### src/rtl/uart_word_tx.sv
// rtl/uart_word_tx.sv - word FIFO and byte serializer feeding uart_tx start_n/data
`ifndef WORD_WIDTH
`define WORD_WIDTH 16
`endif

module uart_word_tx #(
    parameter int WORD_WIDTH = `WORD_WIDTH,
    parameter int FIFO_DEPTH = 4,
    localparam int BYTES = WORD_WIDTH / 8,
    localparam int PTR_W = $clog2(FIFO_DEPTH),
    localparam int CNT_W = PTR_W + 1,
    localparam int IDX_W = (BYTES > 1) ? $clog2(BYTES) : 1
) (
    input  logic                  clk,
    input  logic                  rst,
    input  logic [WORD_WIDTH-1:0] word_in,
    input  logic                  word_valid,
    output logic                  word_ready,
    input  logic                  tx_ready,
    output logic                  tx_start_n,
    output logic [7:0]            tx_data,
    output logic                  busy,
    output logic [CNT_W-1:0]      fifo_count
);

    typedef enum logic [1:0] {
        ST_IDLE      = 2'd0,
        ST_START     = 2'd1,
        ST_WAIT_DONE = 2'd2
    } state_t;

    state_t                state_q, state_d;
    logic [WORD_WIDTH-1:0] shift_q, shift_d;
    logic [IDX_W-1:0]      byte_idx_q, byte_idx_d;
    logic                  tx_start_n_q, tx_start_n_d;
    logic [7:0]            tx_data_q, tx_data_d;
    logic [PTR_W-1:0]      rd_ptr_q, rd_ptr_d;
    logic [PTR_W-1:0]      wr_ptr_q, wr_ptr_d;
    logic [CNT_W-1:0]      count_q, count_d;
    logic [WORD_WIDTH-1:0] mem_q [FIFO_DEPTH];

    logic push;
    logic pop;

    // Ready is derived from the registered count, so a pop at full frees the slot only next cycle.
    assign word_ready = (count_q != CNT_W'(FIFO_DEPTH));
    assign push       = word_valid && word_ready;
    assign busy       = (state_q != ST_IDLE) || (count_q != '0);
    assign fifo_count = count_q;
    assign tx_start_n = tx_start_n_q;
    assign tx_data    = tx_data_q;

    // Next-state logic for the byte sequencer and FIFO pointers.
    always_comb begin
        state_d      = state_q;
        shift_d      = shift_q;
        byte_idx_d   = byte_idx_q;
        tx_start_n_d = tx_start_n_q;
        tx_data_d    = tx_data_q;
        rd_ptr_d     = rd_ptr_q;
        wr_ptr_d     = wr_ptr_q;
        count_d      = count_q;
        pop          = 1'b0;

        case (state_q)
            ST_IDLE: begin
                tx_start_n_d = 1'b1;
                if ((count_q != '0) && tx_ready) begin
                    pop          = 1'b1;
                    shift_d      = mem_q[rd_ptr_q];
                    tx_data_d    = mem_q[rd_ptr_q][7:0];
                    byte_idx_d   = '0;
                    tx_start_n_d = 1'b0;
                    state_d      = ST_START;
                end
            end
            ST_START: begin
                // Keep requesting until the transmitter shows it has taken the byte.
                if (!tx_ready) begin
                    tx_start_n_d = 1'b1;
                    state_d      = ST_WAIT_DONE;
                end else begin
                    tx_start_n_d = 1'b0;
                end
            end
            ST_WAIT_DONE: begin
                tx_start_n_d = 1'b1;
                if (tx_ready) begin
                    if (byte_idx_q == IDX_W'(BYTES - 1)) begin
                        state_d = ST_IDLE;
                    end else begin
                        shift_d      = shift_q >> 8;
                        tx_data_d    = shift_d[7:0];
                        byte_idx_d   = byte_idx_q + 1'b1;
                        tx_start_n_d = 1'b0;
                        state_d      = ST_START;
                    end
                end
            end
            default: begin
                tx_start_n_d = 1'b1;
                state_d      = ST_IDLE;
            end
        endcase

        if (push) begin
            wr_ptr_d = wr_ptr_q + 1'b1;
        end
        if (pop) begin
            rd_ptr_d = rd_ptr_q + 1'b1;
        end
        case ({push, pop})
            2'b10:   count_d = count_q + 1'b1;
            2'b01:   count_d = count_q - 1'b1;
            default: count_d = count_q;
        endcase
    end

    // Sequencer, outputs and FIFO bookkeeping; reset discards everything, including a word in flight.
    always_ff @(posedge clk or posedge rst) begin
        if (rst) begin
            state_q      <= ST_IDLE;
            shift_q      <= '0;
            byte_idx_q   <= '0;
            tx_start_n_q <= 1'b1;
            tx_data_q    <= 8'h00;
            rd_ptr_q     <= '0;
            wr_ptr_q     <= '0;
            count_q      <= '0;
        end else begin
            state_q      <= state_d;
            shift_q      <= shift_d;
            byte_idx_q   <= byte_idx_d;
            tx_start_n_q <= tx_start_n_d;
            tx_data_q    <= tx_data_d;
            rd_ptr_q     <= rd_ptr_d;
            wr_ptr_q     <= wr_ptr_d;
            count_q      <= count_d;
        end
    end

    // FIFO storage; contents are only meaningful behind the count, so no reset is needed.
    always_ff @(posedge clk) begin
        if (push) begin
            mem_q[wr_ptr_q] <= word_in;
        end
    end

endmodule
### config.mk
export PLATFORM = asap7
export DESIGN_NAME = uart_word_tx
export DESIGN_NICKNAME = d
export VERILOG_FILES = /design/src/rtl/uart_word_tx.sv
export SDC_FILE = /design/constraint.sdc
export NUM_CORES = 1
export LEC_CHECK = 0
export ABC_AREA = 1
export BUFFER_PORTS_ARGS = -buffer_cell BUFx2_ASAP7_75t_R
export CORE_ASPECT_RATIO = 1.1
export CORE_MARGIN = 1.5
export CORE_UTILIZATION = 53
export CORNER = TC
export CTS_CLUSTER_SIZE = 24
export DETAILED_ROUTE_END_ITERATION = 12
export PLACE_DENSITY = 0.81
export SYNTH_ARGS = -nofsm -noshare
export SYNTH_HDL_FRONTEND = slang
export SYNTH_SLANG_ARGS = --single-unit
### constraint.sdc
# times in ps, capacitances in fF
create_clock -name clk -period 259 [get_ports clk]
set_input_delay 51.8 -clock clk [delete_from_list [all_inputs] [get_ports clk]]
set_output_delay 51.8 -clock clk [all_outputs]
set_load 10 [all_outputs]
; ---- After elaboration in Yosys (flattened, before gate mapping)
; Memory sizes are Yosys's and may differ from the RTL's.
; Cells that the tools add are included.
[word_totals]
register_bits = 35
ramBits = 64
inputBits = 20
output_inout_bits = 14
word_cells = 61
mem_count = 1
[memory_table]
columns = memory, depth, word_bits, read_ports, rd_clocked_by_memory_dff, write_ports, line_no
row1 = mem_q, 4, 16, 1, 0, 1, 40  ; logic [WORD_WIDTH-1:0] mem_q [FIFO_DEPTH];
[classes]
add_sub_neg = 5
n_eq_ne = 9
n_mux = 27
n_reduce_logical = 11
[ops]
columns = op, count
row1 = two-way mux 16 bit, 3
row2 = one-hot mux 16 bit (2 select lines), 1
row3 = two-way mux 8 bit, 3
row4 = one-hot mux 8 bit (2 select lines), 1
row5 = two-way mux 1 bit, 12
row6 = inequality test 2 bit (second input constant), 4
row7 = two-way mux 2 bit, 3
row8 = one-hot mux 2 bit (3 select lines), 1
row9 = one-hot mux 3 bit (2 select lines), 1
row10 = AND reduction 3 bit, 2
row11 = nonzero test 2 bit, 3
row12 = adder 2 x 1 -> 2 bit (second input constant), 2
row13 = == test 2 x 1 -> 1 bit (second input constant), 2
row14 = == test 2 bit (second input constant), 2
row15 = AND reduction 4 bit, 1
row16 = adder 3 x 1 -> 3 bit (second input constant), 1
row17 = inequality test 3 bit (second input constant), 1
row18 = one-hot mux 1 bit (3 select lines), 1
row19 = nonzero test 3 bit, 1
row20 = subtractor 3 x 1 -> 3 bit (second input constant), 1
row21 = logical AND 1 bit, 2
row22 = logical NOT 2 bit, 1
row23 = one-hot mux 1 bit (2 select lines), 1
row24 = adder 1 bit (second input constant), 1
row25 = logical OR 1 bit, 1

; ---- Depth between registers and ports, before layout
; Gate-level depths: netlist of the first run.
[logic_depth]
depth_word = 6
ltp_mapped = 7
ltp_nobuf = 6

; ---- Worst setup path after synthesis of the first run
; Ideal clock, no wire load.
[synth_path]
path_kind = register to register
start = register count_q[1] (netlist: fifo_count[1])
end = memory mem_q[3][10] (netlist name)
setup_ps = 21.4
t_arrival_ps = 256.7
slack_ps = -19.1
path_stages_with_launch = 8
period_less_slack_ps = 278.1
path_cell_list = DFFASRHQNx1 > NAND2x2 > OAI21x1 > NOR2x2 > NAND2x2 > BUFx3 > NAND2x1 > OAI21x1
[synth_between]
elab_chain_cells = 4
[synth_lines]
columns = element, line_no
row1 = "start, declared", 39  ; logic [CNT_W-1:0] count_q, count_d;
row2 = "start signal, assigned", 138  ; count_q <= count_d;
row3 = inequality test 3 bit, 46  ; assign word_ready = (count_q != CNT_W'(FIFO_DEPTH));
row4 = logical AND 1 bit, 47  ; assign push = word_valid && word_ready;
row5 = two-way mux 1 bit, 144  ; if (push) begin
row6 = two-way mux 1 bit (implied by the code), 145  ; mem_q[wr_ptr_q] <= word_in;
row7 = "end, declared", 40
; Every way passes these cells.

; ---- Final worst setup path of the first run
[layout_path]
start = register count_q[0] (netlist: fifo_count[0])
end = output busy
[layout_between]
elab_chain_cells = 2
[layout_lines]
columns = element, line_no
row1 = nonzero test 3 bit, 48  ; assign busy = (state_q != ST_IDLE) || (count_q != '0);
row2 = logical OR 1 bit, 48
row3 = "end, declared", 22  ; output logic busy,
; Every way passes these cells.

==> results list, run 1 <==
- Measured along the x axis, the die boundary spans 13.9 um.
- For this design the ratio of total power to cell area is 33600 mW/mm^2.
- After synthesis the cells add up to between 60 and 70 sq um.
- Peak clock frequency supported by timing: 3540 MHz
- Pre-Repair DR Iteration Count: 2
- Final count of hold timing violations: 0
- Sequential power share: between 30% and 40%
- Routability-driven placement finished with a final weighted congestion of around 0.53.
- For this design, the slowest cell found on the critical path is DFFASRHQNx1_ASAP7_75t_R.
* IO Port Bufs: 33
- STA classifies the critical path startpoint as a register.
- Crit path largest cell delay: 66 ps
- Count of max-cap constraint violations: 0
- Violation count after the first detailed-routing iteration: between 50 and 60
* Maximum number of buffers from clock root to sink: 2
* CTS sink count: approximately 90
- Largest vdd supply drop: approximately 18 mV
- At the worst endpoint, the arrival time is approximately 230 ps.
- The flow ran to the end, but the final reports show violations.
* Vert. Die Dim: 15.0 um
- Length in cells of the worst reg-to-reg path: 8
- Setup violations remaining at the end of the flow were counted as 20.
- Cts bufs inserted: 9
- Aggregate routed wire length: between 1 and 1.5 mm
- Synthesis-stage register bit count: 91
- In this run switching power makes up between 40 and 50% of total power.
- STA classifies the critical path endpoint as an output port.
- Row count: between 40 and 50
* Critical path peak fanout: 4
* Clock skew after layout: approximately 3.8 ps
- Cell internal power was estimated by the tool at 1550 uW.
- Aggregate global routing overflow: 0
* Clock Pin Slew Worst Setup and Hold Paths: 26 ps
- Post-placement setup slack: about 1.1 ps
* Final-layout fill cell count: 630
* Slew Viols, Final: 0
- Entering global routing, the biggest net connects 34 pins.
- Sequential elements use about two fifths of the synthesized area.
- Per-instance average area after synthesis: around 0.13 sq um
- For this run, the post-layout net count is between 600 and 700.
- Using the TritonRoute via totals, the vias-per-cell ratio works out to just over 6.
- Ordered list of cells on the worst path: BUFx3 > NAND3x2 > INVx2 > NAND2x1 > BUFx6f
* Fraction of layout instances using a drive strength above 1: roughly 25%
- In this run the power spent charging and discharging nets is around 1200 uW.
* Via Count: approximately 4.4k
- Antenna Violating Nets Remaining: 0
- The worst hold path belongs to the class in -> async.
- For this run, design rule violations remaining after detail routing come to 0.
* Headroom to the max-slew limit: 76.9%
* Synthesis-to-layout area growth: 16.0%
* Post-detailed-placement half-perimeter wirelength: 820 um
- Vias in the first global route: approximately 4.1k
- The die covers 209 sq um.
* Failing checks: setup timing
- Synthesis instantiated 24 different standard cells from the library.
- Crit Path Category: reg -> out
- Average wire per standard cell: 1.60 um
* Critical register-to-register path endpoint: shift_q[7]$_DFFE_PP0P_
- In the synthesized netlist the async set-or-reset flop fraction comes to between 20 and 30%.
- TritonCTS clock tree: built
- Root buffer selected by CTS: BUFx4_ASAP7_75t_R
- At the pin with the least slew margin, the transition time is between 70 and 80 ps.
- Summed over all instances, the cell type with the most area after synthesis is DFFHQNx1_ASAP7_75t_R.
- Share of the core filled with cells: between 60% and 70%
- 34 I/O pins were placed.
- Aggregate global-route resource usage: under 10%
- Proportion of netlist area held by the largest area contributor: roughly 27%
* Dominant synthesized flop cell: DFFHQNx1_ASAP7_75t_R
- Required time of the critical path: 207 ps
- Diodes inserted: 0
* Reg2reg setup slack: -7 ps
* Final worst path period share: 109%
- Setup repair after global routing could not meet its margin everywhere.
- Clock latency on the worst-skew pair, taken at its later pin, is 64 ps.
- In this run the critical register-to-register path is launched from fifo_count[0]$_DFFE_PP0P_.
- The first global-routing pass estimated ~1.9 mm of wire.
- Final setup margin: -23.5 ps
- Combinational share of power: about three fifths
- LEAKAGE: approximately 0.060 uW
- The clock tree synthesis step divided the H-tree into 3 levels.
- The core region is 129 sq um.
- After synthesis, the cell types taking the most area are DFFHQNx1_ASAP7_75t_R, DFFASRHQNx1_ASAP7_75t_R, OAI21x1_ASAP7_75t_R, NAND2x1_ASAP7_75t_R, AO21x1_ASAP7_75t_R.
* Synthesized instance count: between 500 and 600
* Proportion of power drawn by the clock network: roughly a tenth
- Number of warnings issued by yosys: 1
- Crit path time final: around 280 ps
- Initial standard-cell utilization of the core: between 50% and 60%
==> worst max-delay path: cells and delay by family (launching register included) <==
kind / cells / cell delay, ps
buf+inv: 3 / 66
flops: 1 / 66
simple gates: 2 / 32
==> metal layers <==
metal  global-route usage, %  routed length (um)  part of all wire [%]  vias up
M1                         -                   -                     -     1813
M4                      1.24                  62                   5.4       30
M7                         0                   0                     0        -
M3                      14.0                 612                    54      156
M6                         0                   0                     0        0
M2                      15.2                 437                    38     2385
M5                      2.40                  31                   2.7        0
==> placed cells by master, fill, tap and decap left out, types with 4 or more instances in the layout <==
cell,synthesis,layout
INVx1_ASAP7_75t_R,96,93
NAND2x1_ASAP7_75t_R,95,89
OAI21x1_ASAP7_75t_R,85,85
DFFHQNx1_ASAP7_75t_R,64,64
AO21x1_ASAP7_75t_R,50,50
OA21x2_ASAP7_75t_R,33,33
BUFx2_ASAP7_75t_R,22,30
DFFASRHQNx1_ASAP7_75t_R,27,27
TIEHIx1_ASAP7_75t_R,1,27
BUFx3_ASAP7_75t_R,9,26
NOR2x1_ASAP7_75t_R,25,25
BUFx6f_ASAP7_75t_R,5,16
NAND2x2_ASAP7_75t_R,4,10
BUFx4_ASAP7_75t_R,0,10
NAND3x2_ASAP7_75t_R,1,8
AOI21x1_ASAP7_75t_R,6,6
XOR2x2_ASAP7_75t_R,6,6
INVx2_ASAP7_75t_R,1,4
==> flip-flops by register name (all words and copies together), names as in the netlist <==
| signal | cells |
|---|---|
| state_q | 2 |
| rd_ptr_q | 2 |
| wr_ptr_q | 2 |
| fifo_count | 3 |
| byte_idx_q | 1 |
| shift_q | 16 |
| tx_start_n | 1 |
| mem_q | 64 |
==> power by group through the flow <==
stage | registers (uW) | logic [uW] | clock network (uW)
6_report | 847 | 1600 | 255
5_1_grt | 857 | 1680 | 269
4_1_cts | 851 | 1520 | 257
3_5_place_dp | 875 | 1460 | 0
3_3_place_gp | 872 | 1440 | 0
2_1_floorplan | 874 | 1300 | 0
==> Yosys cell counts (2+ instances only) <==
master,instances
INVx1_ASAP7_75t_R,96
NAND2x1_ASAP7_75t_R,95
OAI21x1_ASAP7_75t_R,85
DFFHQNx1_ASAP7_75t_R,64
AO21x1_ASAP7_75t_R,50
OA21x2_ASAP7_75t_R,33
DFFASRHQNx1_ASAP7_75t_R,27
NOR2x1_ASAP7_75t_R,25
BUFx2_ASAP7_75t_R,22
BUFx3_ASAP7_75t_R,9
NAND3x1_ASAP7_75t_R,9
AOI21x1_ASAP7_75t_R,6
XOR2x2_ASAP7_75t_R,6
BUFx6f_ASAP7_75t_R,5
NAND2x2_ASAP7_75t_R,4
AND2x2_ASAP7_75t_R,2
OR3x1_ASAP7_75t_R,2
==> timing repair <==
action	4_1_cts	5_1_grt
pin swaps	1	6
resized for setup	17	21
hold buffers	1	0
gates cloned	0	2
endpoints found under the hold margin	4	0
setup buffers	9	4
endpoints found under the setup margin	5	54
==> final cells by class <==
type | count | area (sq um) | area share, %
Clock buffer | 14 | 1.71 | 2.12
Inverter | 97 | 4.30 | 5.34
Clock inverter | 1 | 0.0729 | 0.0906
Sequential cell | 91 | 28.9 | 35.9
Tap cell | 88 | 2.57 | 3.19
Tie cell | 27 | 1.18 | 1.47
Multi-Input combinational cell | 321 | 34.3 | 42.6
Timing Repair Buffer | 75 | 7.48 | 9.29
==> worst max path at each step <==
stage	start	end	slack (ps)	cells past startpoint
finish	fifo_count[0]$_DFFE_PP0P_	busy	-23	5
global route	fifo_count[0]$_DFFE_PP0P_	busy	-33	5
CTS	fifo_count[0]$_DFFE_PP0P_	busy	-34	5
detailed placement	fifo_count[1]$_DFFE_PP0P_	shift_q[7]$_DFFE_PP0P_	1	7
global placement	fifo_count[1]$_DFFE_PP0P_	state_q[0]$_DFFE_PP0P_	8	7
floorplan	fifo_count[0]$_DFFE_PP0P_	mem_q[3][10]$_DFFE_PP_	-16	7
==> stage by stage <==
step	instances	power, uW	cell area [sq um]	setup TNS [ps]	hold slack (ps)
after floorplan	573	2180	71.0	-720	61.0
after global placement	684	2310	75.5	0	60.8
after detailed placement	684	2330	75.5	0	60.3
after CTS	709	2630	78.6	-119	3.44
after global routing	714	2810	80.5	-253	2.18
final	714	2700	80.5	-73.5	4.63
==> logic make-up (layout without fill, tap and decap cells) <==
| kind of cell | count (synthesis) | after routing | share of synthesized area [%] |
|---|---|---|---|
| simple gates | 140 | 140 | 19.4 |
| flops | 91 | 91 | 41.6 |
| buf+inv | 134 | 187 | 10.8 |
| other cells | 1 | 27 | 0.0630 |
| compound gates | 175 | 175 | 26.7 |
| xor+xnor | 6 | 6 | 1.39 |
Power figures use the tool's default switching activity.
==> run 2, diff against run 1 <==
--- a/config.mk
+++ b/config.mk
@@ -13,7 +13,7 @@
 export CORNER = TC
 export CTS_CLUSTER_SIZE = 24
 export DETAILED_ROUTE_END_ITERATION = 12
-export PLACE_DENSITY = 0.81
+export PLACE_DENSITY = 0.76
 export SYNTH_ARGS = -nofsm -noshare
 export SYNTH_HDL_FRONTEND = slang
 export SYNTH_SLANG_ARGS = --single-unit
==> run 2 against run 1 <==
Compared with the run above: the run still ends with setup timing unresolved; sequential cell count did not move; critical path depth did not move; routed wire length rose by 0.79%; cell area fell by 1.4%; combinational power fell by 3%; critical endpoint unchanged.
==> results list, run 2 (same netlist as run 1, synthesis figures left out) <==
* Remaining routing DRC violations: 0
* Clock Pin Slew Worst Setup and Hold Paths: 26 ps
- The library cell used most frequently in the layout, excluding fill and tap cells, is INVx1_ASAP7_75t_R.
- Hold repair after CTS inserted 0 buffers.
* Worst skew pair latency: approximately 64 ps
- 0 antenna diodes ended up in the layout.
* Final weighted congestion in routability-driven placement: between 0.5 and 0.6
- Aggregate routed wire length: about 1.2 mm
- Crit path largest cell delay: 65 ps
- Reg2Reg Launch Point: fifo_count[1]$_DFFE_PP0P_
- The number of cells on the worst reg-to-reg path is 7.
- Critical path peak fanout: 4
- TritonCTS clock tree: built
* Pin count of the biggest net entering global routing: 34
* Vias in the first global route: around 4.3k
* Antenna Violating Nets Remaining: 0
- The worst setup path is launched from a register.
* Largest register FFs: 64
- At the pin with the least slew margin, the transition time is between 100 and 150 ps.
- Power density cells: ~34000 mW/mm^2
- Headroom to the max-slew limit: roughly 66%
- The critical path in this run is classified as reg -> out.
- IR analysis of the VDD net gives a maximum drop of approximately 18 mV.
* Vert. Die Dim: around 15 um
- After detailed placement, the design holds a cell count of just under 700.
- In the post-route analysis, the smallest setup slack over all paths is -20.4 ps.
- Average wire per standard cell: between 1.5 and 2 um
* Share of the core filled with cells: 61.6%
- The first global-routing pass estimated ~2 mm of wire.
- Slowest stage cell on the critical path: DFFASRHQNx1_ASAP7_75t_R
- Row generation in the floorplan step produced 44 rows.
- Power comes to about 2700 uW.
- Of the cells placed in the final design, the portion with a size suffix greater than 1 is about a quarter.
- The root buffer cell chosen for the clock tree is BUFx4_ASAP7_75t_R.
* Worst hold slack across all endpoints: between 6 and 7 ps
- Outcome: finished, violations left
* Top library cells by usage in the layout, fill and taps aside: INVx1_ASAP7_75t_R, OAI21x1_ASAP7_75t_R, NAND2x1_ASAP7_75t_R, DFFHQNx1_ASAP7_75t_R, AO21x1_ASAP7_75t_R
* Pre-Repair DR Iteration Count: 2
- For this run, the number of standard cells in the final layout without fillers is slightly above 700.
- Setup slack on the worst reg-to-reg path comes out at 5 ps.
* Final #Nets: ~640
- Initial standard-cell utilization of the core: approximately 54%
- CP endpoint kind: output port
- Most flop-heavy register: mem_q
* Critical register-to-register path endpoint: mem_q[0][15]$_DFFE_PP_
- Summing all multi-input logic gate instances after layout gives around 34 sq um.
* Area taken by flip-flops and latches: approximately 29 sq um
* Peak clock frequency supported by timing: about 3600 MHz
* Critical path's top delay family: buffers and inverters
- Using the TritonRoute via totals, the vias-per-cell ratio works out to between 6 and 7.
- After filler insertion, the fill cell instance count of the layout stands at between 600 and 700.
- The longest clock path from root to sink contains 2 buffers.
- The final count of pins violating max slew was 0.
* Data arrival time of the worst path: 228 ps
* Worst min-delay path class: in -> async
* Unrepaired setup endpoints after global routing: yes
- The floorplan step defined a die boundary enclosing approximately 210 sq um.
- Crit path time final: about 280 ps
* Synthesis-to-layout area growth: 14.4%
- Required time of the critical path: roughly 210 ps
- Count of max-cap constraint violations: 0
* H-tree lvl count: 3
* CTS sink count: 91
- Number of buffer and inverter instances along the worst setup path: 3
- The routed layout has roughly 4.4k vias.
- Setup violations remaining at the end of the flow were counted as 4.
- From left edge to right edge, the die measures ~14 um.
* Total cell area at the placement stage: 75.2 sq um
- Post-route cell area: between 70 and 80 sq um
- The first routing iteration left 84 violations.
- Failing checks: setup timing
* Cts bufs inserted: 9
* Ordered list of cells on the worst path: BUFx3 > NAND3x2 > INVx2 > NAND2x1 > BUFx6f
- For this run the aggregate overflow at the end of global routing stands at 0.
* I/O pin cnt: 34
- Final count of hold timing violations: 0
* IO Port Bufs: 33
* Final worst path period share: 108%
- LEAKAGE: just under 0.06 uW
- Post-detailed-placement half-perimeter wirelength: 833 um
- Area inside the core boundary: about 130 sq um
* Clock skew after layout: around 3.7 ps
- In the global route stage, overall resource usage came out at under 10%.
run 2: changes by cell type in the layout (fill, tap and decap cells not counted), sizes merged:
cell | previous run | this run
INV | 98 | 97
BUF | 89 | 86
run 2: layer usage:
layer | routed length, um | vias up | track usage (%)
M1 | - | 1810 | -
M2 | 456 | 2422 | 16.0
M3 | 581 | 158 | 14.5
M4 | 80 | 34 | 1.54
M5 | 33 | 0 | 2.34
M6 | 0 | 0 | 0
M7 | 0 | - | 0
run 2: worst max-delay path by stage:
stage                              startpoint                     end  slack [ps]  cells past startpoint
floorplan           fifo_count[0]$_DFFE_PP0P_  mem_q[3][10]$_DFFE_PP_         -16                      7
global placement    fifo_count[1]$_DFFE_PP0P_  state_q[0]$_DFFE_PP0P_           9                      7
detailed placement  fifo_count[1]$_DFFE_PP0P_  state_q[0]$_DFFE_PP0P_           5                      7
CTS                 fifo_count[0]$_DFFE_PP0P_                    busy         -21                      5
global route        fifo_count[0]$_DFFE_PP0P_                    busy         -29                      5
finish              fifo_count[0]$_DFFE_PP0P_                    busy         -20                      5
run 2: stage by stage:
stage | TNS (ps) | worst slack (ps)
after floorplan | -720 | -15.8
after global placement | 0 | 8.72
after detailed placement | 0 | 5.08
after CTS | -54.8 | -21.4
after global routing | -97.4 | -29.3
final | -59.8 | -20.4
run 2: repair_timing:
action                                  CTS  global route
setup buffers                             7             4
endpoints found under the hold margin     0             0
endpoints found under the setup margin    5            23
gates resized for setup                  15            18
pin swaps                                 2             0
run 2: power breakdown:
| part | internal, uW | leakage (uW) | switching [uW] |
|---|---|---|---|
| logic | 633 | 0.0374 | 913 |
| clock network | 135 | 0.00244 | 134 |
| registers | 761 | 0.0192 | 84.2 |
| total | 1530 | 0.0591 | 1130 |
run 2: worst register-to-register path: stages (launching register included):
cell and delay [ps]:
DFFASRHQNx1_ASAP7_75t_R 66, BUFx3_ASAP7_75t_R 26, NAND2x2_ASAP7_75t_R 15, OAI21x1_ASAP7_75t_R 20
OR3x1_ASAP7_75t_R 37, BUFx10_ASAP7_75t_R 35, NAND2x2_ASAP7_75t_R 38, OAI21x1_ASAP7_75t_R 13
run 2: final cells by class:
| cell class | count | share of cell area, % |
|---|---|---|
| clock buffers | 16 | 2.44 |
| tie cells | 27 | 1.49 |
| inverters | 97 | 5.46 |
| flip-flops and latches | 91 | 36.4 |
| repair buffers | 70 | 8.56 |
| multi-input cells | 321 | 42.4 |
| well taps | 88 | 3.23 |
